The PDK used here is ASAP7 with modified .lib files: the timing, capacitance and power values were changed, while the .lef, .gds and wire RC files are unchanged. All results below are for the modified .lib, and differ from what the original PDK gives.

### config.mk
export PLATFORM = asap7
export DESIGN_NAME = rename_table_flat
export DESIGN_NICKNAME = d
export VERILOG_FILES = /design/src/rtl/rename_table_if.sv /design/src/rtl/rename_table.sv /design/src/flat_wrapper.sv
export SDC_FILE = /design/constraint.sdc
export NUM_CORES = 1
export LEC_CHECK = 0
export ABC_AREA = 0
export BUFFER_PORTS_ARGS = -buffer_cell BUFx4_ASAP7_75t_R
export CORE_MARGIN = 1.5
export CORE_UTILIZATION = 41
export CORNER = TC
export CTS_CLUSTER_DIAMETER = 8
export DETAILED_ROUTE_END_ITERATION = 16
export SLEW_MARGIN = 20
export SYNTH_ARGS = -nofsm -noshare
export SYNTH_HDL_FRONTEND = slang
export SYNTH_SLANG_ARGS = --single-unit
export TC_NLDM_LIB_FILES = /design/modified/asap7sc7p5t_AO_RVT_TT_nldm_211120.lib /design/modified/asap7sc7p5t_INVBUF_RVT_TT_nldm_220122.lib /design/modified/asap7sc7p5t_OA_RVT_TT_nldm_211120.lib /design/modified/asap7sc7p5t_SIMPLE_RVT_TT_nldm_211120.lib /design/modified/asap7sc7p5t_SEQ_RVT_TT_nldm_220123.lib
export TNS_END_PERCENT = 50
### constraint.sdc
# times in ps, capacitances in fF
create_clock -name clk -period 1190 [get_ports clk]
set_clock_uncertainty 5 [all_clocks]
set_input_delay 238 -clock clk [delete_from_list [all_inputs] [get_ports clk]]
set_output_delay 238 -clock clk [all_outputs]
set_load 1 [all_outputs]
### src/rtl/rename_table_if.sv
// rename_table_if: decoder/ROB-facing bundle for the register alias table
interface rename_table_if #(
  parameter int ROB_DEPTH = 32,
  parameter int GPR_NUM = 32,
  parameter int GPR_ADDR_WIDTH = 5
);
  localparam int TAG_W = $clog2(ROB_DEPTH);
  localparam int CNT_W = $clog2(GPR_NUM) + 1;
  logic alloc_en, alloc_dst_wen, commit_en, commit_dst_wen, flush;
  logic rs1_rat_valid, rs2_rat_valid;
  logic [GPR_ADDR_WIDTH-1:0] alloc_dst_addr, commit_dst_addr, rs1_addr, rs2_addr;
  logic [TAG_W-1:0] alloc_tag, commit_Paddr, rs1_Paddr, rs2_Paddr;
  logic [CNT_W-1:0] mapped_cnt;
  modport master (
    output alloc_en, alloc_dst_addr, alloc_dst_wen, alloc_tag, rs1_addr, rs2_addr,
    output commit_en, commit_dst_addr, commit_dst_wen, commit_Paddr, flush,
    input rs1_rat_valid, rs2_rat_valid, rs1_Paddr, rs2_Paddr, mapped_cnt
  );
  modport slave (
    input alloc_en, alloc_dst_addr, alloc_dst_wen, alloc_tag, rs1_addr, rs2_addr,
    input commit_en, commit_dst_addr, commit_dst_wen, commit_Paddr, flush,
    output rs1_rat_valid, rs2_rat_valid, rs1_Paddr, rs2_Paddr, mapped_cnt
  );
endinterface

### src/rtl/rename_table.sv
// rename_table: maps each architectural GPR to the ROB tag of its newest in-flight producer
module rename_table #(
  parameter int ROB_DEPTH = 32,
  parameter int GPR_NUM = 32,
  parameter int GPR_ADDR_WIDTH = 5,
  localparam int TAG_W = $clog2(ROB_DEPTH),
  localparam int CNT_W = $clog2(GPR_NUM) + 1
) (
  input logic clk,
  input logic rst,
  rename_table_if.slave rt
);
  logic [GPR_NUM-1:0] valid, valid_nxt;
  logic [TAG_W-1:0] tag [GPR_NUM];
  logic [CNT_W-1:0] cnt, cnt_nxt;
  logic [GPR_ADDR_WIDTH-1:0] ad, cd;
  logic alloc_hit, commit_hit;
  assign ad = rt.alloc_dst_addr;
  assign cd = rt.commit_dst_addr;
  assign alloc_hit = rt.alloc_en && rt.alloc_dst_wen && ad != '0;
  assign commit_hit = rt.commit_en && rt.commit_dst_wen && valid[cd] && tag[cd] == rt.commit_Paddr;
  assign rt.rs1_rat_valid = valid[rt.rs1_addr];
  assign rt.rs2_rat_valid = valid[rt.rs2_addr];
  assign rt.rs1_Paddr = tag[rt.rs1_addr];
  assign rt.rs2_Paddr = tag[rt.rs2_addr];
  assign rt.mapped_cnt = cnt;
  // next valid vector: commit clear, then allocate (so allocate wins), flush clears all
  always_comb begin
    valid_nxt = valid;
    if (commit_hit) valid_nxt[cd] = 1'b0;
    if (alloc_hit) valid_nxt[ad] = 1'b1;
    valid_nxt[0] = 1'b0;
    if (rt.flush) valid_nxt = '0;
  end
  // population count of the next valid vector so mapped_cnt tracks the table edge for edge
  always_comb begin
    cnt_nxt = '0;
    for (int i = 1; i < GPR_NUM; i++) cnt_nxt = cnt_nxt + CNT_W'(valid_nxt[i]);
  end
  // table state; tags survive flush (valid gates them) but reset zeroes them
  always_ff @(posedge clk) begin
    if (rst) begin
      valid <= '0;
      cnt <= '0;
      for (int i = 0; i < GPR_NUM; i++) tag[i] <= '0;
    end else begin
      valid <= valid_nxt;
      cnt <= cnt_nxt;
      if (alloc_hit && !rt.flush) tag[ad] <= rt.alloc_tag;
    end
  end
endmodule

### src/flat_wrapper.sv
// flat-port wrapper written by rule: the top's interface ports become plain ports
module rename_table_flat 
#(
  parameter int ROB_DEPTH = 32,
  parameter int GPR_NUM = 32,
  parameter int GPR_ADDR_WIDTH = 5,
  localparam int TAG_W = $clog2(ROB_DEPTH),
  localparam int CNT_W = $clog2(GPR_NUM) + 1
)
  (clk, rst, rt_alloc_en, rt_alloc_dst_addr, rt_alloc_dst_wen, rt_alloc_tag, rt_rs1_addr, rt_rs2_addr, rt_commit_en, rt_commit_dst_addr, rt_commit_dst_wen, rt_commit_Paddr, rt_flush, rt_rs1_rat_valid, rt_rs2_rat_valid, rt_rs1_Paddr, rt_rs2_Paddr, rt_mapped_cnt);
  rename_table_if #(.ROB_DEPTH(ROB_DEPTH), .GPR_NUM(GPR_NUM), .GPR_ADDR_WIDTH(GPR_ADDR_WIDTH)) rt_i ();
  input logic clk;
  input logic rst;
  input wire logic [$bits(rt_i.alloc_en)-1:0] rt_alloc_en;
  input wire logic [$bits(rt_i.alloc_dst_addr)-1:0] rt_alloc_dst_addr;
  input wire logic [$bits(rt_i.alloc_dst_wen)-1:0] rt_alloc_dst_wen;
  input wire logic [$bits(rt_i.alloc_tag)-1:0] rt_alloc_tag;
  input wire logic [$bits(rt_i.rs1_addr)-1:0] rt_rs1_addr;
  input wire logic [$bits(rt_i.rs2_addr)-1:0] rt_rs2_addr;
  input wire logic [$bits(rt_i.commit_en)-1:0] rt_commit_en;
  input wire logic [$bits(rt_i.commit_dst_addr)-1:0] rt_commit_dst_addr;
  input wire logic [$bits(rt_i.commit_dst_wen)-1:0] rt_commit_dst_wen;
  input wire logic [$bits(rt_i.commit_Paddr)-1:0] rt_commit_Paddr;
  input wire logic [$bits(rt_i.flush)-1:0] rt_flush;
  output wire logic [$bits(rt_i.rs1_rat_valid)-1:0] rt_rs1_rat_valid;
  output wire logic [$bits(rt_i.rs2_rat_valid)-1:0] rt_rs2_rat_valid;
  output wire logic [$bits(rt_i.rs1_Paddr)-1:0] rt_rs1_Paddr;
  output wire logic [$bits(rt_i.rs2_Paddr)-1:0] rt_rs2_Paddr;
  output wire logic [$bits(rt_i.mapped_cnt)-1:0] rt_mapped_cnt;
  assign rt_i.alloc_en = rt_alloc_en;
  assign rt_i.alloc_dst_addr = rt_alloc_dst_addr;
  assign rt_i.alloc_dst_wen = rt_alloc_dst_wen;
  assign rt_i.alloc_tag = rt_alloc_tag;
  assign rt_i.rs1_addr = rt_rs1_addr;
  assign rt_i.rs2_addr = rt_rs2_addr;
  assign rt_i.commit_en = rt_commit_en;
  assign rt_i.commit_dst_addr = rt_commit_dst_addr;
  assign rt_i.commit_dst_wen = rt_commit_dst_wen;
  assign rt_i.commit_Paddr = rt_commit_Paddr;
  assign rt_i.flush = rt_flush;
  assign rt_rs1_rat_valid = rt_i.rs1_rat_valid;
  assign rt_rs2_rat_valid = rt_i.rs2_rat_valid;
  assign rt_rs1_Paddr = rt_i.rs1_Paddr;
  assign rt_rs2_Paddr = rt_i.rs2_Paddr;
  assign rt_mapped_cnt = rt_i.mapped_cnt;
  rename_table #(.ROB_DEPTH(ROB_DEPTH), .GPR_NUM(GPR_NUM), .GPR_ADDR_WIDTH(GPR_ADDR_WIDTH)) u_core (.clk(clk), .rst(rst), .rt(rt_i));
endmodule
### asap7_excerpts/config.mk
# Excerpt of asap7/config.mk
# The design's config.mk overrides what is set with ?=.
export DONT_USE_CELLS          = *x1p*_ASAP7* *xp*_ASAP7*
export DONT_USE_CELLS          += SDF* ICG*
export IO_PLACER_H             ?= M4
export IO_PLACER_V             ?= M5
export PLACE_DENSITY ?= 0.60
export MIN_ROUTING_LAYER       ?= M2
export MIN_CLK_ROUTING_LAYER   ?= M4
export MAX_ROUTING_LAYER       ?= M7
### asap7_excerpts/tech.lef
# Excerpt of asap7/lef/asap7_tech_1x_201209.lef
LAYER M1
  TYPE ROUTING ;
  DIRECTION VERTICAL ;
  PITCH 0.036 ;
  WIDTH 0.018 ;
END M1
LAYER M2
  TYPE ROUTING ;
  DIRECTION HORIZONTAL ;
  WIDTH 0.018 ;
  PITCH 0.045 0.036 ;
END M2
LAYER M3
  TYPE ROUTING ;
  DIRECTION VERTICAL ;
  PITCH 0.036 ;
  WIDTH 0.018 ;
END M3
LAYER M4
  TYPE ROUTING ;
  DIRECTION HORIZONTAL ;
  PITCH 0.048 ;
  WIDTH 0.024 ;
END M4
LAYER M5
  TYPE ROUTING ;
  DIRECTION VERTICAL ;
  PITCH 0.048 ;
  WIDTH 0.024 ;
END M5
LAYER M6
  TYPE ROUTING ;
  DIRECTION HORIZONTAL ;
  PITCH 0.064 ;
  WIDTH 0.032 ;
END M6
LAYER M7
  TYPE ROUTING ;
  DIRECTION VERTICAL ;
  PITCH 0.064 ;
  WIDTH 0.032 ;
  TYPE ROUTING ;
  DIRECTION VERTICAL ;
END M7
# Excerpt of asap7/lef/asap7sc7p5t_28_R_1x_220121a.lef
SITE asap7sc7p5t
  CLASS CORE ;
  SIZE 0.054 BY 0.270 ;
END asap7sc7p5t
### asap7_excerpts/setRC.tcl
# Excerpt of asap7/setRC.tcl
# kohm/um and fF/um, for estimates until the routed wires are extracted.
set_layer_rc -layer M2 -resistance 4.62311E-02 -capacitance 1.84542E-01
set_layer_rc -layer M3 -resistance 3.63251E-02 -capacitance 1.53955E-01
set_layer_rc -layer M4 -resistance 2.03083E-02 -capacitance 1.89434E-01
set_layer_rc -layer M5 -resistance 1.93005E-02 -capacitance 1.71593E-01
set_layer_rc -layer M6 -resistance 1.18619E-02 -capacitance 1.76146E-01
set_layer_rc -layer M7 -resistance 1.25311E-02 -capacitance 1.47030E-01
set_wire_rc -signal -resistance 3.23151E-02 -capacitance 1.73323E-01
set_wire_rc -clock -resistance 5.13971E-02 -capacitance 1.44549E-01
### asap7_excerpts/modified/cells.lib
/* modified .lib: these are not the original PDK's values */
/* An excerpt, not the whole library; the values are the modified ones that the flow read. It holds,
   for a selection of cell families, the type with the most instances after synthesis of run 1. Some
   cells of the worst setup path after layout of run 1 are included. Delay tables are given for some
   arcs of that path, cut to the rows and columns near its slews and loads. Where several tables fit
   an arc's edges, the slowest sets its delay; tables that set no delay on this path are left out.
   The other tables are samples, cut to their first index points. Units and nominal conditions, the
   same in each file, are given once. Other cells, attributes and tables are omitted. */
/* /design/modified/asap7sc7p5t_AO_RVT_TT_nldm_211120.lib (modified) */
library (asap7sc7p5t_AO_RVT_TT_nldm_211120) {
  delay_model : table_lookup;
  capacitive_load_unit (1,ff);
  leakage_power_unit : "1pW";
  time_unit : "1ps";
  voltage_unit : "1V";
  input_threshold_pct_fall : 50;
  input_threshold_pct_rise : 50;
  nom_voltage : 0.7;
  output_threshold_pct_fall : 50;
  output_threshold_pct_rise : 50;
  slew_lower_threshold_pct_fall : 10;
  slew_lower_threshold_pct_rise : 10;
  slew_upper_threshold_pct_fall : 90;
  slew_upper_threshold_pct_rise : 90;
  lu_table_template (delay_template_7x7_x1) {
    variable_1 : input_net_transition;
    variable_2 : total_output_net_capacitance;
  }
  cell (AO21x1_ASAP7_75t_R) {
    area : 0.08748;
    leakage_power () {
      value : 78.8665;
    }
    pin (Y) {
      direction : output;
      function : "(A1 * A2) + (B)";
      timing () {
        related_pin : "B";
        timing_sense : positive_unate;
        timing_type : combinational;
        when : "(!A1 * A2)";
        cell_fall (delay_template_7x7_x1) {
          index_1 ("10, 20, 40");
          index_2 ("0.72, 1.44, 2.88, 5.76");
          values ( \
            "26.6907, 30.383, 36.7518, 48.4618", \
            "29.7871, 33.4548, 39.8342, 51.5529", \
            "35.0195, 38.8109, 45.2939, 57.0718" \
          );
        }
      }
    }
    pin (A1) {
      direction : input;
      capacitance : 0.722832;
    }
    pin (A2) {
      direction : input;
      capacitance : 0.741026;
    }
    pin (B) {
      direction : input;
      capacitance : 0.741958;
    }
  }
}
/* /design/modified/asap7sc7p5t_INVBUF_RVT_TT_nldm_220122.lib (modified) */
library (asap7sc7p5t_INVBUF_RVT_TT_nldm_211120) {
  lu_table_template (delay_template_7x7_x1) {
    variable_1 : input_net_transition;
    variable_2 : total_output_net_capacitance;
  }
  cell (BUFx10_ASAP7_75t_R) {
    area : 0.20412;
    pin (Y) {
      direction : output;
      function : "A";
      timing () {
        related_pin : "A";
        timing_sense : positive_unate;
        timing_type : combinational;
        cell_rise (delay_template_7x7_x1) {
          index_1 ("5, 10, 20");
          index_2 ("11.52, 23.04, 46.08");
          values ( \
            "23.5974, 29.1712, 39.3557", \
            "25.3175, 30.886, 41.0816", \
            "28.9581, 34.5312, 44.6782" \
          );
        }
      }
    }
    pin (A) {
      direction : input;
      capacitance : 1.55695;
    }
  }
  cell (BUFx2_ASAP7_75t_R) {
    area : 0.0729;
    leakage_power () {
      value : 105.048;
    }
    pin (Y) {
      direction : output;
      function : "A";
    }
    pin (A) {
      direction : input;
      capacitance : 0.68922;
    }
  }
  cell (INVx1_ASAP7_75t_R) {
    area : 0.04374;
    leakage_power () {
      value : 37.3459;
    }
    pin (Y) {
      direction : output;
      function : "!A";
      timing () {
        related_pin : "A";
        timing_sense : negative_unate;
        timing_type : combinational;
        cell_rise (delay_template_7x7_x1) {
          index_1 ("20, 40");
          index_2 ("1.44, 2.88");
          values ( \
            "19.2384, 26.6674", \
            "26.0802, 35.5775" \
          );
        }
      }
    }
    pin (A) {
      direction : input;
      capacitance : 0.60133;
    }
  }
}
/* /design/modified/asap7sc7p5t_OA_RVT_TT_nldm_211120.lib (modified) */
library (asap7sc7p5t_OA_RVT_TT_nldm_211120) {
  lu_table_template (delay_template_7x7_x1) {
    variable_1 : input_net_transition;
    variable_2 : total_output_net_capacitance;
  }
  power_lut_template (power_template_7x7_x1) {
    variable_1 : input_transition_time;
    variable_2 : total_output_net_capacitance;
  }
  cell (OA211x2_ASAP7_75t_R) {
    area : 0.11664;
    leakage_power () {
      value : 96.6521;
    }
    pin (Y) {
      direction : output;
      function : "(A1 * B * C) + (A2 * B * C)";
      internal_power () {
        related_pin : "C";
        when : "(!A1 * A2 * B)";
        rise_power (power_template_7x7_x1) {
          index_1 ("5, 10");
          index_2 ("1.44, 2.88");
          values ( \
            "0.229888, 0.237439", \
            "0.22748, 0.235202" \
          );
        }
      }
    }
    pin (A1) {
      direction : input;
      capacitance : 0.468568;
    }
    pin (A2) {
      direction : input;
      capacitance : 0.496232;
    }
    pin (B) {
      direction : input;
      capacitance : 0.37806;
    }
    pin (C) {
      direction : input;
      capacitance : 0.388276;
    }
  }
  cell (OAI21x1_ASAP7_75t_R) {
    area : 0.11664;
    pin (Y) {
      direction : output;
      function : "(!A1 * !A2) + (!B)";
      timing () {
        related_pin : "A1";
        timing_sense : negative_unate;
        timing_type : combinational;
        cell_rise (delay_template_7x7_x1) {
          index_1 ("20, 40");
          index_2 ("1.44, 2.88, 5.76");
          values ( \
            "18.5637, 24.4463, 35.9175", \
            "24.1942, 31.2008, 42.9536" \
          );
        }
      }
    }
    pin (A1) {
      direction : input;
      capacitance : 1.0679;
    }
    pin (A2) {
      direction : input;
      capacitance : 0.914397;
    }
    pin (B) {
      direction : input;
      capacitance : 1.20066;
    }
  }
}
/* /design/modified/asap7sc7p5t_SIMPLE_RVT_TT_nldm_211120.lib (modified) */
library (asap7sc7p5t_SIMPLE_RVT_TT_nldm_211120) {
  lu_table_template (delay_template_7x7_x1) {
    variable_1 : input_net_transition;
    variable_2 : total_output_net_capacitance;
  }
  power_lut_template (power_template_7x7_x1) {
    variable_1 : input_transition_time;
    variable_2 : total_output_net_capacitance;
  }
  cell (AND2x2_ASAP7_75t_R) {
    area : 0.08748;
    leakage_power () {
      value : 131.812;
    }
    pin (Y) {
      direction : output;
      function : "(A * B)";
    }
    pin (A) {
      direction : input;
      capacitance : 0.570325;
    }
    pin (B) {
      direction : input;
      capacitance : 0.62106;
    }
  }
  cell (AND2x4_ASAP7_75t_R) {
    area : 0.1458;
    pin (Y) {
      direction : output;
      function : "(A * B)";
      timing () {
        related_pin : "A";
        timing_sense : positive_unate;
        timing_type : combinational;
        cell_rise (delay_template_7x7_x1) {
          index_1 ("20, 40");
          index_2 ("2.88, 5.76, 11.52, 23.04");
          values ( \
            "23.2158, 26.9094, 33.382, 45.4633", \
            "27.0612, 30.871, 37.4072, 49.563" \
          );
        }
      }
    }
    pin (A) {
      direction : input;
      capacitance : 1.20693;
    }
    pin (B) {
      direction : input;
      capacitance : 1.16397;
    }
  }
  cell (FAx1_ASAP7_75t_R) {
    area : 0.20412;
    leakage_power () {
      value : 190.97;
    }
    pin (CON) {
      direction : output;
      function : "(!A * !B) + (!A * !CI) + (!B * !CI)";
    }
    pin (SN) {
      direction : output;
      function : "(A * B * !CI) + (A * !B * CI) + (!A * B * CI) + (!A * !B * !CI)";
      timing () {
        related_pin : "CI";
        timing_sense : non_unate;
        timing_type : combinational;
        cell_fall (delay_template_7x7_x1) {
          index_1 ("10, 20, 40, 80");
          index_2 ("0.72, 1.44");
          values ( \
            "29.6571, 40.418", \
            "31.917, 42.6644", \
            "36.8978, 47.5454", \
            "44.5969, 56.575" \
          );
        }
      }
    }
    pin (A) {
      direction : input;
      capacitance : 2.32024;
    }
    pin (B) {
      direction : input;
      capacitance : 2.53582;
    }
    pin (CI) {
      direction : input;
      capacitance : 1.89796;
    }
  }
  cell (NAND2x1_ASAP7_75t_R) {
    area : 0.08748;
    leakage_power () {
      value : 96.7096;
    }
    pin (Y) {
      direction : output;
      function : "(!A) + (!B)";
      timing () {
        related_pin : "A";
        timing_sense : negative_unate;
        timing_type : combinational;
        cell_rise (delay_template_7x7_x1) {
          index_1 ("5, 10");
          index_2 ("0.72, 1.44, 2.88");
          values ( \
            "13.9053, 17.8773, 25.6246", \
            "16.2039, 20.3064, 28.0277" \
          );
        }
      }
      internal_power () {
        related_pin : "B";
        rise_power (power_template_7x7_x1) {
          index_1 ("5, 10");
          index_2 ("0.72, 1.44");
          values ( \
            "0.265636, 0.276203", \
            "0.255186, 0.263465" \
          );
        }
      }
    }
    pin (A) {
      direction : input;
      capacitance : 1.34665;
    }
    pin (B) {
      direction : input;
      capacitance : 1.34685;
    }
  }
  cell (NOR2x1_ASAP7_75t_R) {
    area : 0.08748;
    leakage_power () {
      value : 69.7534;
    }
    pin (Y) {
      direction : output;
      function : "(!A * !B)";
      timing () {
        related_pin : "A";
        timing_sense : negative_unate;
        timing_type : combinational;
        cell_fall (delay_template_7x7_x1) {
          index_1 ("40, 80");
          index_2 ("1.44, 2.88");
          values ( \
            "21.77, 27.7843", \
            "29.1144, 37.4204" \
          );
        }
      }
    }
    pin (A) {
      direction : input;
      capacitance : 1.15156;
    }
    pin (B) {
      direction : input;
      capacitance : 1.16976;
    }
  }
  cell (OR3x1_ASAP7_75t_R) {
    area : 0.08748;
    leakage_power () {
      value : 91.8714;
    }
    pin (Y) {
      direction : output;
      function : "(A) + (B) + (C)";
    }
    pin (A) {
      direction : input;
      capacitance : 0.697981;
    }
    pin (B) {
      direction : input;
      capacitance : 0.652613;
    }
    pin (C) {
      direction : input;
      capacitance : 0.652951;
    }
  }
  cell (OR4x1_ASAP7_75t_R) {
    area : 0.10206;
    pin (Y) {
      direction : output;
      function : "(A) + (B) + (C) + (D)";
      timing () {
        related_pin : "D";
        timing_sense : positive_unate;
        timing_type : combinational;
        cell_fall (delay_template_7x7_x1) {
          index_1 ("5, 10, 20");
          index_2 ("0.72, 1.44, 2.88");
          values ( \
            "31.1729, 34.6331, 40.2421", \
            "32.0319, 35.4814, 41.0896", \
            "33.6166, 37.0839, 42.6915" \
          );
        }
      }
    }
    pin (A) {
      direction : input;
      capacitance : 0.703487;
    }
    pin (B) {
      direction : input;
      capacitance : 0.651189;
    }
    pin (C) {
      direction : input;
      capacitance : 0.646377;
    }
    pin (D) {
      direction : input;
      capacitance : 0.669334;
    }
  }
  cell (TIELOx1_ASAP7_75t_R) {
    area : 0.04374;
    leakage_power () {
      value : 1.22514;
    }
    pin (L) {
      direction : output;
      function : "0";
    }
  }
  cell (XNOR2x2_ASAP7_75t_R) {
    area : 0.16038;
    leakage_power () {
      value : 288.575;
    }
    pin (Y) {
      direction : output;
      function : "(A * B) + (!A * !B)";
      timing () {
        related_pin : "A";
        timing_sense : negative_unate;
        timing_type : combinational;
        when : "!B";
        cell_rise (delay_template_7x7_x1) {
          index_1 ("10, 20, 40");
          index_2 ("1.44, 2.88, 5.76");
          values ( \
            "29.065, 32.2418, 38.0217", \
            "31.4974, 34.6709, 40.4422", \
            "35.4291, 38.612, 44.3888" \
          );
        }
      }
    }
    pin (A) {
      direction : input;
      capacitance : 1.17691;
    }
    pin (B) {
      direction : input;
      capacitance : 1.13782;
    }
  }
}
/* /design/modified/asap7sc7p5t_SEQ_RVT_TT_nldm_220123.lib (modified) */
library (asap7sc7p5t_SEQ_RVT_TT_nldm_220123) {
  lu_table_template (delay_template_7x7) {
    variable_1 : input_net_transition;
    variable_2 : total_output_net_capacitance;
  }
  power_lut_template (passive_power_template_7x1) {
    variable_1 : input_transition_time;
  }
  cell (DFFHQNx1_ASAP7_75t_R) {
    area : 0.2916;
    leakage_power () {
      value : 284.874;
    }
    pin (QN) {
      direction : output;
      function : "IQN";
      timing () {
        related_pin : "CLK";
        timing_sense : non_unate;
        timing_type : rising_edge;
        cell_rise (delay_template_7x7) {
          index_1 ("5, 10, 20");
          index_2 ("0.72, 1.44, 2.88");
          values ( \
            "35.6331, 39.3365, 45.3681", \
            "36.9446, 40.6522, 46.6851", \
            "39.4209, 43.1295, 49.1618" \
          );
        }
      }
    }
    pin (CLK) {
      direction : input;
      capacitance : 0.59342;
      internal_power () {
        when : "(!D * !QN)";
        fall_power (passive_power_template_7x1) {
          index_1 ("5, 10");
          values ( \
            "0.648436, 0.644558" \
          );
        }
      }
    }
    pin (D) {
      direction : input;
      capacitance : 0.698528;
    }
    ff (IQN,IQNN) {
      clocked_on : "CLK";
      next_state : "!D";
    }
  }
}
# results with the modified .lib
; The excerpt's cells in the synthesized netlist of run 1
[synth_cell_usage]
columns = lib_cell, count, total_area_um2
row1 = NAND2x1, 346, 30.268
row2 = BUFx2, 285, 20.776
row3 = OA211x2, 283, 33.009
row4 = DFFHQNx1, 191, 55.696
row5 = INVx1, 183, 8.004
row6 = AO21x1, 179, 15.659
row7 = OR3x1, 82, 7.173
row8 = AND2x2, 66, 5.774
row9 = NOR2x1, 60, 5.249
row10 = OAI21x1, 24, 2.799
row11 = FAx1, 23, 4.695
row12 = OR4x1, 8, 0.816
row13 = XNOR2x2, 4, 0.642
row14 = AND2x4, 1, 0.146
row15 = TIELOx1, 1, 0.044
row16 = other types (24), 343, 36.858
row17 = total, 2079, 227.608

; Worst setup path after layout of run 1, arc by arc
; With extracted wires. A load is pins plus wire; the timer also models wire resistance, so a delay can differ from the table's value at that load.
[layout_path_start]
path_type = input to register
input_arrival_ps = 238.0
[layout_path_arcs]
columns = lib_cell, pins, edges, input_wire_delay_ps, in_slew_ps, fanout, output_load_fF, arc_delay_ps
row1 = BUFx10, A->Y, rise->rise, 0.1, 0.4, 15, 30.62, 23.6
row2 = BUFx4f, A->Y, rise->rise, 12.2, 54.3, 12, 14.30, 40.1
row3 = NOR2x1, B->Y, rise->fall, 6.2, 44.3, 1, 0.83, 16.3
row4 = AO21x1, B->Y, fall->fall, 0.1, 18.3, 1, 1.65, 33.7
row5 = AO32x1, B2->Y, fall->fall, 0.4, 20.4, 1, 0.79, 40.8
row6 = OR4x1, D->Y, fall->fall, 0.1, 14.8, 2, 2.83, 41.3
row7 = OAI21x1, A1->Y, fall->rise, 0.6, 25.0, 2, 1.54, 20.4
row8 = AND3x1, B->Y, rise->rise, 0.1, 24.5, 1, 1.39, 31.6
row9 = AND3x4, B->Y, rise->rise, 0.1, 19.2, 7, 9.29, 39.2
row10 = AND2x4, A->Y, rise->rise, 3.0, 33.7, 4, 5.85, 29.4
row11 = BUFx6f, A->Y, rise->rise, 1.0, 19.6, 4, 6.19, 22.3
row12 = AOI211x1, A2->Y, rise->fall, 1.8, 15.6, 2, 1.59, 28.1
row13 = [... 10 more ...], -, -, -, -, -, -, -
row14 = FAx1, A->SN, rise->fall, 0.1, 34.6, 1, 1.06, 40.6
row15 = INVx1, A->Y, fall->rise, 0.2, 28.5, 1, 1.94, 25.0
row16 = FAx1, CI->SN, rise->fall, 0.1, 30.6, 1, 0.67, 33.8
row17 = INVx1, A->Y, fall->rise, 0.0, 23.2, 1, 2.03, 23.4
row18 = FAx1, CI->SN, rise->rise, 0.2, 29.7, 2, 2.06, 51.1
row19 = NOR2x1, A->Y, rise->fall, 0.1, 55.2, 1, 2.38, 29.0
row20 = FAx1, A->CON, fall->rise, 0.1, 30.7, 2, 2.81, 33.8
row21 = FAx1, CI->CON, rise->fall, 0.1, 53.2, 1, 1.37, 25.0
row22 = XNOR2x2, A->Y, fall->rise, 0.1, 30.7, 1, 1.26, 33.2
row23 = XNOR2x2, B->Y, rise->fall, 0.1, 11.9, 1, 1.10, 33.8
row24 = XNOR2x2, B->Y, fall->rise, 0.1, 10.5, 1, 0.65, 27.0
row25 = AND2x2, B->Y, rise->rise, 0.0, 8.8, 1, 0.75, 19.5
[layout_path_end]
arrival_ps = 1236.1
required_time_ps = 1260.9
setup_slack_ps = 24.8

# results with the modified .lib
==> impl_metrics.yaml, run 1 <==
min_path:
  hold_path_depth: 2
  hold_path_end: "u_core.tag[3][4]$_SDFFCE_PN0P_"
  worstHoldStart: "u_core.tag[3][4]$_SDFFCE_PN0P_"
  min_path_type: "flip-flop to flip-flop"
route:
  wl_per_cell_um: 3.36
  initialDrtViolationCount: 706
  routed_wirelength_um: 7190
  drc: 0
  ant_nets: 0
  drt_first_pass_iters: 4
  drt-vias-per-instance: 9.00
  vias: 19300
global_routing:
  grt_pass1_wl_um: 10100
  track_usage: 0.119
  grt_pass1_vias: 15800
  overflow: 0
  grt_max_degree: 105
placement:
  dpl.hpwl_um: 5170
  port_buffers: 53
  gp_congestion: 0.639
cts:
  root_buffer: "BUFx8"
  htreeDepth: 4
  cts_tree: "done"
  cts_buffers: 17
  clk_latency_ps: 103
  cts_sinks: 191
  ctsLongestPathBuffers: 2
  path_clk_slew_ps: 17
setup_path:
  cp_slowest_cell: "FAx1"
  critical_path_class: "primary input to flip-flop"
  crit_path_max_incr_delay_ps: 51
  required_ps: 1261
  cp_top_family: "adder cells"
  crit_top_cell: "FAx1"
  path_buf_inv: 8
  cp.depth: 31
  r2r_end: "u_core.rt.mapped_cnt[3]$_SDFF_PP0_"
  reg2regPathDepth: 30
  crit_path_max_fanout: 15
  worstPathArrival_ps: 1236
  regToRegStartpoint: "u_core.tag[25][1]$_SDFFCE_PN0P_"
  critPathLaunchType: "primary input"
  rrSetupSlack_ps: 173
  crit_path_end_kind: "flip-flop"
timing:
  setup_viol: 0
  setup_tns_ps: 0
  hold_violations: 0
  layout_min_cycle_time_ps: 1165
  fin_crit_sh: 0.979
  tightest_slew_ps: 238
  clock.fmax_mhz: 858
  relSlewSlack: 0.255
  final_max_slew_viol_count: 0
power:
  powerDensity_mw_per_mm2: 2530
  power_leakage_uw: 0.197
  p_total_uw: 595
  peakVddDrop_uv: 1330
floorplan:
  core-area_um2: 547
  num_rows: 86
  die_h_um: 26.6
  initial_core_util: 0.416
  die_w_um: 26.6
  die_area_um2: 705
  num_io_pins: 55
synth:
  synth_cell_types: 39
  syn-cell-area_um2: 228
  yosysWarnings: 1
  syn_inst: 2079
  avgSynthCellArea_um2: 0.109
  ys_ff_latch: 191
  ys_seq_area_frac: 0.245
  syn-num-nets: 2139
final_layout:
  register_area_um2: 55.7
  diodes: 0
  area_growth_syn_to_layout_pct: 3.47
  fin_nets: 2015
  layout-drive-gt1-share: 0.360
  nFillCells: 2799
  multi_input_area_um2: 141
flow_run:
  cap_violations: 0
run_status:
  outcome: "complete, no violations"
## registers in the layout, summed over array words and instances (netlist names)
name and count:
u_core.rt.mapped_cnt 5, u_core.valid 31, u_core.tag 155
## repair_timing
item,CTS,global route
resized for setup,0,15
endpoints found under the hold margin,0,0
setup buffers,0,3
hold buffers,0,0
setup endpoints to repair,0,1
## layout by cell type (no fill, tap or decap), types with 4 or more instances in the layout
cell type and instances:
AND2x2 66, XNOR2x2 4, AO21x2 4, FAx1 23, NOR2x1 59, OR5x1 7
BUFx4 52, BUFx3 80, AO21x1 179, BUFx16f 19, BUFx10 4, OA211x2 283
AO221x1 17, BUFx6f 18, AND3x1 63, NAND2x1 346, OAI21x1 24, OR3x2 19
AND4x1 9, OA21x2 94, INVx1 181, INVx2 5, AOI211x1 9, OR4x1 8
AO32x1 23, DFFHQNx1 191, INVx4 4, OR2x2 33, AOI21x1 31, OR3x1 82
## kinds of logic (layout without fill, tap and decap cells)
logic type	Yosys count	count (layout)	share of synthesized area
AO/OA/AOI/OAI	667	667	0.318
XOR/XNOR	7	7	0.00493
AND/OR/NAND/NOR	700	700	0.274
flip-flops	191	191	0.245
buffers and inverters	488	377	0.137
adder cells (fa/ha/maj)	25	25	0.0218
other	1	1	0.000192
## Yosys cell counts (all sizes together)
cell	instances	area (um^2)
OR5	7	0.816
NOR2	60	5.25
OR4	8	0.816
BUF	304	23.0
OAI21	24	2.80
AO32	23	2.68
FA	23	4.69
AOI211	9	1.57
AND5	2	0.233
MAJ	2	0.262
AOI22	1	0.146
AO222	1	0.175
AND4	9	0.919
OR3	101	9.11
NAND3	2	0.321
OA211	283	33.0
AND2	67	5.92
AND3	64	5.60
INV	184	8.09
XOR2	3	0.481
DFFHQN	191	55.7
NOR3	1	0.160
AOI21	31	3.62
AO31	1	0.233
XNOR2	4	0.642
AO221	17	2.48
OR2	33	2.89
NAND2	346	30.3
OA21	94	9.59
TIELO	1	0.0437
AO21	183	16.1
## where the power goes
part / leakage [uW] / internal, uW / total [uW] / switching [uW]
clock: 0.00859 / 165 / 269 / 104
combinational: 0.137 / 52.3 / 109 / 56.3
sequential: 0.0518 / 216 / 217 / 1.20
total: 0.197 / 434 / 595 / 161
## worst max-delay path by stage
| stage | startpoint | end | slack (ps) |
|---|---|---|---|
| 2_1_floorplan | rt_commit_dst_addr[1] | u_core.rt.mapped_cnt[3]$_SDFF_PP0_ | -22 |
| 6_report | rt_commit_dst_addr[1] | u_core.rt.mapped_cnt[3]$_SDFF_PP0_ | 25 |
| 3_3_place_gp | rt_commit_dst_addr[0] | u_core.rt.mapped_cnt[3]$_SDFF_PP0_ | -85 |
| 3_5_place_dp | rt_commit_dst_addr[1] | u_core.rt.mapped_cnt[3]$_SDFF_PP0_ | -92 |
| 4_1_cts | rt_commit_dst_addr[1] | u_core.rt.mapped_cnt[3]$_SDFF_PP0_ | 4 |
| 5_1_grt | rt_commit_dst_addr[3] | u_core.rt.mapped_cnt[3]$_SDFF_PP0_ | -1 |
## routing by layer
metal | routed length [um] | track usage | vias to the layer above | part of all wire
M7 | 0 | 0 | - | 0
M6 | 10 | 0 | 0 | 0.0014
M5 | 156 | 0.0277 | 4 | 0.022
M4 | 950 | 0.0387 | 117 | 0.13
M3 | 3360 | 0.228 | 1613 | 0.47
M2 | 2710 | 0.285 | 10800 | 0.38
M1 | - | - | 6739 | -
## worst reg2reg max path: cells and delay by family (launching register included)
kind / cells / stage delay, ps
AOI/OAI and AO/OA: 4 / 111
DFF: 1 / 61
buffers and inverters: 7 / 182
xor gates and xnor gates: 3 / 94
and+or+nand+nor: 8 / 241
adders and majority gates: 8 / 302
## layout make-up
cell class                 instances  share of cell area
clock inverter                    12             0.00867
multi-input combinational       1399               0.598
inverter                         184              0.0348
sequential                       191               0.236
tap                              172              0.0213
timing repair buffer             161              0.0735
tie                                1            0.000186
clock buffer                      20              0.0266
## per-stage QoR
step | setup slack, ps | std cells | hold WS, ps | util | cell area (um^2)
final | 24.8 | 2140 | 52.9 | 0.431 | 236
after detailed placement | -91.7 | 2097 | 52.6 | 0.411 | 225
after floorplan | -21.9 | 2079 | 50.8 | - | 228
after global placement | -85.3 | 2097 | 52.3 | 0.411 | 225
after CTS | 3.89 | 2129 | 53.0 | 0.426 | 233
after global routing | -1.47 | 2140 | 54.9 | 0.431 | 236
No activity file was read; power rests on OpenSTA's default activity.
==> run 2: changes to the inputs <==
--- a/config.mk
+++ b/config.mk
@@ -7,12 +7,15 @@
 export LEC_CHECK = 0
 export ABC_AREA = 0
 export BUFFER_PORTS_ARGS = -buffer_cell BUFx4_ASAP7_75t_R
+export CELL_PAD_IN_SITES_DETAIL_PLACEMENT = 0
+export CELL_PAD_IN_SITES_GLOBAL_PLACEMENT = 1
 export CORE_MARGIN = 1.5
 export CORE_UTILIZATION = 41
 export CORNER = TC
 export CTS_CLUSTER_DIAMETER = 8
 export DETAILED_ROUTE_END_ITERATION = 16
-export SLEW_MARGIN = 20
+export PLACE_DENSITY_LB_ADDON = 0.1
+export SLEW_MARGIN = 10
 export SYNTH_ARGS = -nofsm -noshare
 export SYNTH_HDL_FRONTEND = slang
 export SYNTH_SLANG_ARGS = --single-unit
# results with the modified .lib
==> impl_metrics.yaml, run 2 (synthesized netlist as in run 1, its figures left out) <==
final_layout:
  diodes: 0
  layout.cells.non_filler: 2147
  layout-drive-gt1-share: 0.368
  layout.cells.most_common: "NAND2x1"
  mostFrequentLayoutCells: "NAND2x1 (343), OA211x2 (283), DFFHQNx1 (191)"
  largest_reg_flops: 155
  area_growth_syn_to_layout_pct: 4.57
  fin_nets: 2022
  regMostFlops: "u_core.tag"
floorplan:
  die_area_um2: 705
  num_io_pins: 55
  num_rows: 86
  initial_core_util: 0.416
  core-area_um2: 547
  die_w_um: 26.6
  die_h_um: 26.6
cts:
  cts_sinks: 191
  clk_latency_ps: 102
  path_clk_slew_ps: 18
  htreeDepth: 4
  root_buffer: "BUFx8"
  postCtsHoldBufs: 0
  cts_buffers: 17
  ctsLongestPathBuffers: 2
  cts_tree: "done"
setup_path:
  worstPathArrival_ps: 1241
  path_buf_inv: 10
  critPathLaunchType: "primary input"
  required_ps: 1270
  cp_top_family: "adder cells"
  crit_path_max_incr_delay_ps: 44
  cp_slowest_cell: "AO32x1"
  crit_path_max_fanout: 8
  crit_top_cell: "FAx1"
  crit_path_end_kind: "flip-flop"
  critical_path_class: "primary input to flip-flop"
timing:
  hold_violations: 0
  holdWs_ps: 52.0
  setup_viol: 0
  rsz0062_at_grt: "true"
  final_max_slew_viol_count: 0
  layout_min_cycle_time_ps: 1161
  relSlewSlack: 0.128
  tightest_slew_ps: 279
  clock.fmax_mhz: 861
  fin_crit_sh: 0.976
global_routing:
  grt_pass1_vias: 16000
  track_usage: 0.128
  overflow: 0
  grt_max_degree: 104
  grt_pass1_wl_um: 10600
power:
  powerDensity_mw_per_mm2: 2500
  power_leakage_uw: 0.199
  peakVddDrop_uv: 1110
route:
  drt_first_pass_iters: 4
  initialDrtViolationCount: 507
  drc: 0
  vias: 18900
  ant_nets: 0
  wl_per_cell_um: 3.59
  routed_wirelength_um: 7720
  drt-vias-per-instance: 8.79
run_status:
  outcome: "complete, no violations"
placement:
  dpl.hpwl_um: 5440
  place_inst: 2101
  gp_congestion: 0.616
  port_buffers: 53
flow_run:
  cap_violations: 0
min_path:
  min_path_type: "flip-flop to flip-flop"
==> run 2: final cells by class <==
cell class	instances	area [um^2]
repair buffers	168	18.3
multi-input cells	1399	141
flip-flops and latches	191	55.7
clock buffers	18	5.63
tie cells	1	0.0437
clock inverters	14	3.82
inverters	184	8.18
fillers	2899	309
well taps	172	5.02
==> run 2: metrics by stage <==
| step | TNS [ps] | power, uW | worst slack [ps] | instance area [um^2] | util |
|---|---|---|---|---|---|
| finish | 0 | 595 | 28.6 | 238 | 0.435 |
| CTS | 0 | 592 | 0.684 | 235 | 0.430 |
| global placement | -295 | 331 | -114 | 225 | 0.412 |
| global route | -8.07 | 605 | -8.07 | 238 | 0.435 |
| detailed placement | -288 | 331 | -113 | 225 | 0.412 |
| floorplan | -21.9 | 308 | -21.9 | 228 | - |
==> run 2: metal layers <==
layer / track usage / routed length, um / up-vias
M1: - / - / 6753
M2: 0.297 / 3030 / 10800
M3: 0.267 / 3880 / 1203
M4: 0.0334 / 694 / 114
M5: 0.0190 / 105 / 2
M6: 0 / 3 / 0
M7: 0 / 0 / -
==> run 2: worst register-to-register path: cells and delay by family (launching register included) <==
family	cells	stage delay [ps]
fa+ha+maj	8	278
xor+xnor	3	101
simple gates	7	209
compound gates	4	128
buf+inv	9	232
flops	1	52
==> run 2: path summary, 6_finish.rpt <==
path,to,startpoint,slack (ps),cells after the start
setup / recovery,u_core.rt.mapped_cnt[3]$_SDFF_PP0_,rt_commit_dst_addr[1],29,33
hold / removal,u_core.tag[3][4]$_SDFFCE_PN0P_,u_core.tag[3][4]$_SDFFCE_PN0P_,52,2
hold reg to reg,u_core.tag[3][4]$_SDFFCE_PN0P_,u_core.tag[3][4]$_SDFFCE_PN0P_,52,2
setup reg to reg,u_core.rt.mapped_cnt[3]$_SDFF_PP0_,u_core.tag[15][4]$_SDFFCE_PN0P_,173,31
==> run 2: timing repair <==
action                                  4_1_cts  5_1_grt
resized for setup                             0       24
endpoints found under the setup margin        1        2
gates cloned                                  0        4
setup buffers                                 2        7
pin swaps                                     1       28
==> run 2: where the power goes <==
| part | internal (uW) | switching [uW] |
|---|---|---|
| logic | 52.8 | 57.2 |
| clock network | 156 | 112 |
| registers | 216 | 1.17 |
==> run 3: changes to the inputs <==
--- a/config.mk
+++ b/config.mk
@@ -5,7 +5,7 @@
 export SDC_FILE = /design/constraint.sdc
 export NUM_CORES = 1
 export LEC_CHECK = 0
-export ABC_AREA = 0
+export ABC_AREA = 1
 export BUFFER_PORTS_ARGS = -buffer_cell BUFx4_ASAP7_75t_R
 export CELL_PAD_IN_SITES_DETAIL_PLACEMENT = 0
 export CELL_PAD_IN_SITES_GLOBAL_PLACEMENT = 1
@@ -13,6 +13,7 @@
 export CORE_UTILIZATION = 41
 export CORNER = TC
 export CTS_CLUSTER_DIAMETER = 8
+export CTS_CLUSTER_SIZE = 16
 export DETAILED_ROUTE_END_ITERATION = 16
 export PLACE_DENSITY_LB_ADDON = 0.1
 export SLEW_MARGIN = 10
# results with the modified .lib
==> impl_metrics.yaml, run 3 <==
timing:
  rsz0062_at_grt: "false"
  layout_min_cycle_time_ps: 1150
  tightest_slew_ps: 245
  setup_viol: 0
  relSlewSlack: 0.234
  final_max_slew_viol_count: 0
  hold_violations: 0
  finalWorstSetupSlack_ps: 40.5
  fin_crit_sh: 0.966
  setup_tns_ps: 0
  clock.fmax_mhz: 870
floorplan:
  die_h_um: 26.0
  die_area_um2: 678
  core-area_um2: 522
  num_rows: 84
  initial_core_util: 0.417
  die_w_um: 26.0
  num_io_pins: 55
placement:
  post-place-ws_ps: -36.1
  dpl.hpwl_um: 5360
  gp_congestion: 0.600
  port_buffers: 53
setup_path:
  crit_path_max_fanout: 19
  r2r_end: "u_core.rt.mapped_cnt[3]$_SDFF_PP0_"
  critPathLaunchType: "primary input"
  critical_path_class: "primary input to flip-flop"
  rrSetupSlack_ps: 236
  cp_slowest_cell: "FAx1"
  crit_path_end_kind: "flip-flop"
  crit_path_max_incr_delay_ps: 60
  critPathLaunch: "rt_commit_dst_addr[0]"
  required_ps: 1262
  worstPathArrival_ps: 1221
  regToRegStartpoint: "u_core.tag[31][3]$_SDFFCE_PN0P_"
  reg2regPathDepth: 32
final_layout:
  mostFrequentLayoutCells: "AO21x1 (310), INVx1 (301), NOR2x1 (229)"
  area_growth_syn_to_layout_pct: 7.13
  regMostFlops: "u_core.tag"
  layout.cells.most_common: "AO21x1"
  layout-drive-gt1-share: 0.162
  diodes: 0
  largest_reg_flops: 155
  fin_nets: 2058
synth:
  syn-cell-area_um2: 218
  avgSynthCellArea_um2: 0.110
  syn_inst: 1987
  synth_common_cells: "AO21x1 (310), INVx1 (307), NOR2x1 (229)"
  synth_area_leaders: "DFFHQNx1 (26%), AO21x1 (12%), AO22x1 (9.3%)"
  yosys.area.top_type_share: 0.256
  synth_top_area_cell: "DFFHQNx1"
  synth_flop_cell: "DFFHQNx1"
  yosysWarnings: 1
  synth-async-reset-ratio: 0
  yosys.cell_count.top_type: "AO21x1"
  ys_seq_area_frac: 0.256
  synth_cell_types: 38
  ys_ff_latch: 191
  syn-num-nets: 2047
cts:
  path_clk_slew_ps: 17
  clk_latency_ps: 98
  cts_sinks: 191
  ctsResizeCount: 0
  cts_tree: "done"
  postCtsHoldBufs: 0
  ctsLongestPathBuffers: 2
  htreeDepth: 4
  cts_buffers: 17
  root_buffer: "BUFx8"
flow_run:
  cap_violations: 0
power:
  switchingPower_uw: 165
  p_int_uw: 410
  comb_power_share: 0.181
  pwr-share-clk: 0.442
  p_total_uw: 575
  peakVddDrop_uv: 1060
  netSwitchingFraction: 0.286
  powerDensity_mw_per_mm2: 2470
  seq_power_share: 0.376
  power_leakage_uw: 0.176
route:
  routed-wl-m3_um: 3640
  routed_wirelength_um: 7640
  ant_nets: 0
  drc: 0
  m4_wirelength_um: 814
  drt-vias-per-instance: 8.63
  initialDrtViolationCount: 387
  m2Wirelength_um: 3070
  drt_first_pass_iters: 4
  wl_per_cell_um: 3.51
  vias: 18800
global_routing:
  track_usage: 0.133
  grt_pass1_wl_um: 10600
  grt_pass1_vias: 15800
  overflow: 0
  grt_max_degree: 72
min_path:
  hold_path_depth: 2
  worstHoldStart: "u_core.valid[13]$_SDFF_PP0_"
  min_path_type: "flip-flop to flip-flop"
  hold_path_end: "u_core.valid[13]$_SDFF_PP0_"
run_status:
  outcome: "complete, no violations"
[run 3: cell count changes after synthesis, moves of 50 or more]
cell / previous run / this run
NAND2x1: 346 / 31
OA211x2: 283 / 43
NOR2x1: 60 / 229
BUFx2: 285 / 124
AO22x1: 0 / 155
AO21x1: 179 / 310
INVx1: 183 / 307
OAI21x1: 24 / 140
OA21x2: 94 / 27
AND3x1: 64 / 114
[run 3: area by class of cell]
type | instances | area [um^2]
tie cells | 1 | 0.0437
repair buffers | 138 | 14.7
well taps | 168 | 4.90
clock inverters | 13 | 2.27
fillers | 2839 | 289
flip-flops and latches | 191 | 55.7
multi-input cells | 1335 | 136
clock buffers | 18 | 5.63
inverters | 314 | 14.0
[run 3: worst max path at each step]
stage          depth (start not counted)  slack (ps)                                  to
6_report                              35          40  u_core.rt.mapped_cnt[3]$_SDFF_PP0_
5_1_grt                               35           2  u_core.rt.mapped_cnt[3]$_SDFF_PP0_
4_1_cts                               35          55  u_core.rt.mapped_cnt[4]$_SDFF_PP0_
3_5_place_dp                          35         -36  u_core.rt.mapped_cnt[4]$_SDFF_PP0_
3_3_place_gp                          35         -37  u_core.rt.mapped_cnt[4]$_SDFF_PP0_
2_1_floorplan                         33          59  u_core.rt.mapped_cnt[4]$_SDFF_PP0_
[run 3: metrics by stage]
stage | cells | util | hold slack, ps | instance area, um^2
after global placement | 2146 | 0.432 | 62.3 | 225
after global routing | 2178 | 0.447 | 66.6 | 233
after CTS | 2177 | 0.447 | 62.9 | 233
after detailed placement | 2146 | 0.432 | 62.7 | 225
after floorplan | 1987 | - | 56.1 | 218
final | 2178 | 0.447 | 64.0 | 233
[run 3: routing by layer]
| layer | up-vias | global-route usage | part of all wire |
|---|---|---|---|
| M7 | - | 0 | 0 |
| M6 | 0 | 0 | 0 |
| M2 | 10600 | 0.327 | 0.40 |
| M3 | 1355 | 0.263 | 0.48 |
| M4 | 83 | 0.0353 | 0.11 |
| M5 | 0 | 0.0231 | 0.016 |
| M1 | 6723 | - | - |
[run 3: power groups by stage]
stage	Sequential [uW]	Clock, uW	Combinational, uW
detailed placement	224	0	103
floorplan	224	0	78.8
global route	216	262	107
global placement	224	0	103
finish	216	254	104
CTS	217	255	103
[run 3: cell families after synthesis]
kind of cell             Yosys count  share of synthesized area
buffers and inverters            460                      0.119
other                              1                   0.000201
adder cells (fa/ha/maj)           24                     0.0222
flip-flops                       191                      0.256
XOR/XNOR                           7                    0.00523
AND/OR/NAND/NOR                  572                      0.232
AO/OA/AOI/OAI                    732                      0.365
[run 3: critical path: cells and delay by family]
kind / cells / cell delay [ps]
AOI/OAI and AO/OA: 5 / 109
adders and majority gates: 8 / 290
buffers and inverters: 14 / 359
and+or+nand+nor: 8 / 198
[run 3: timing repair]
item	4_1_cts	5_1_grt
setup buffers	0	1
endpoints found under the setup margin	0	1
hold endpoints to repair	0	0
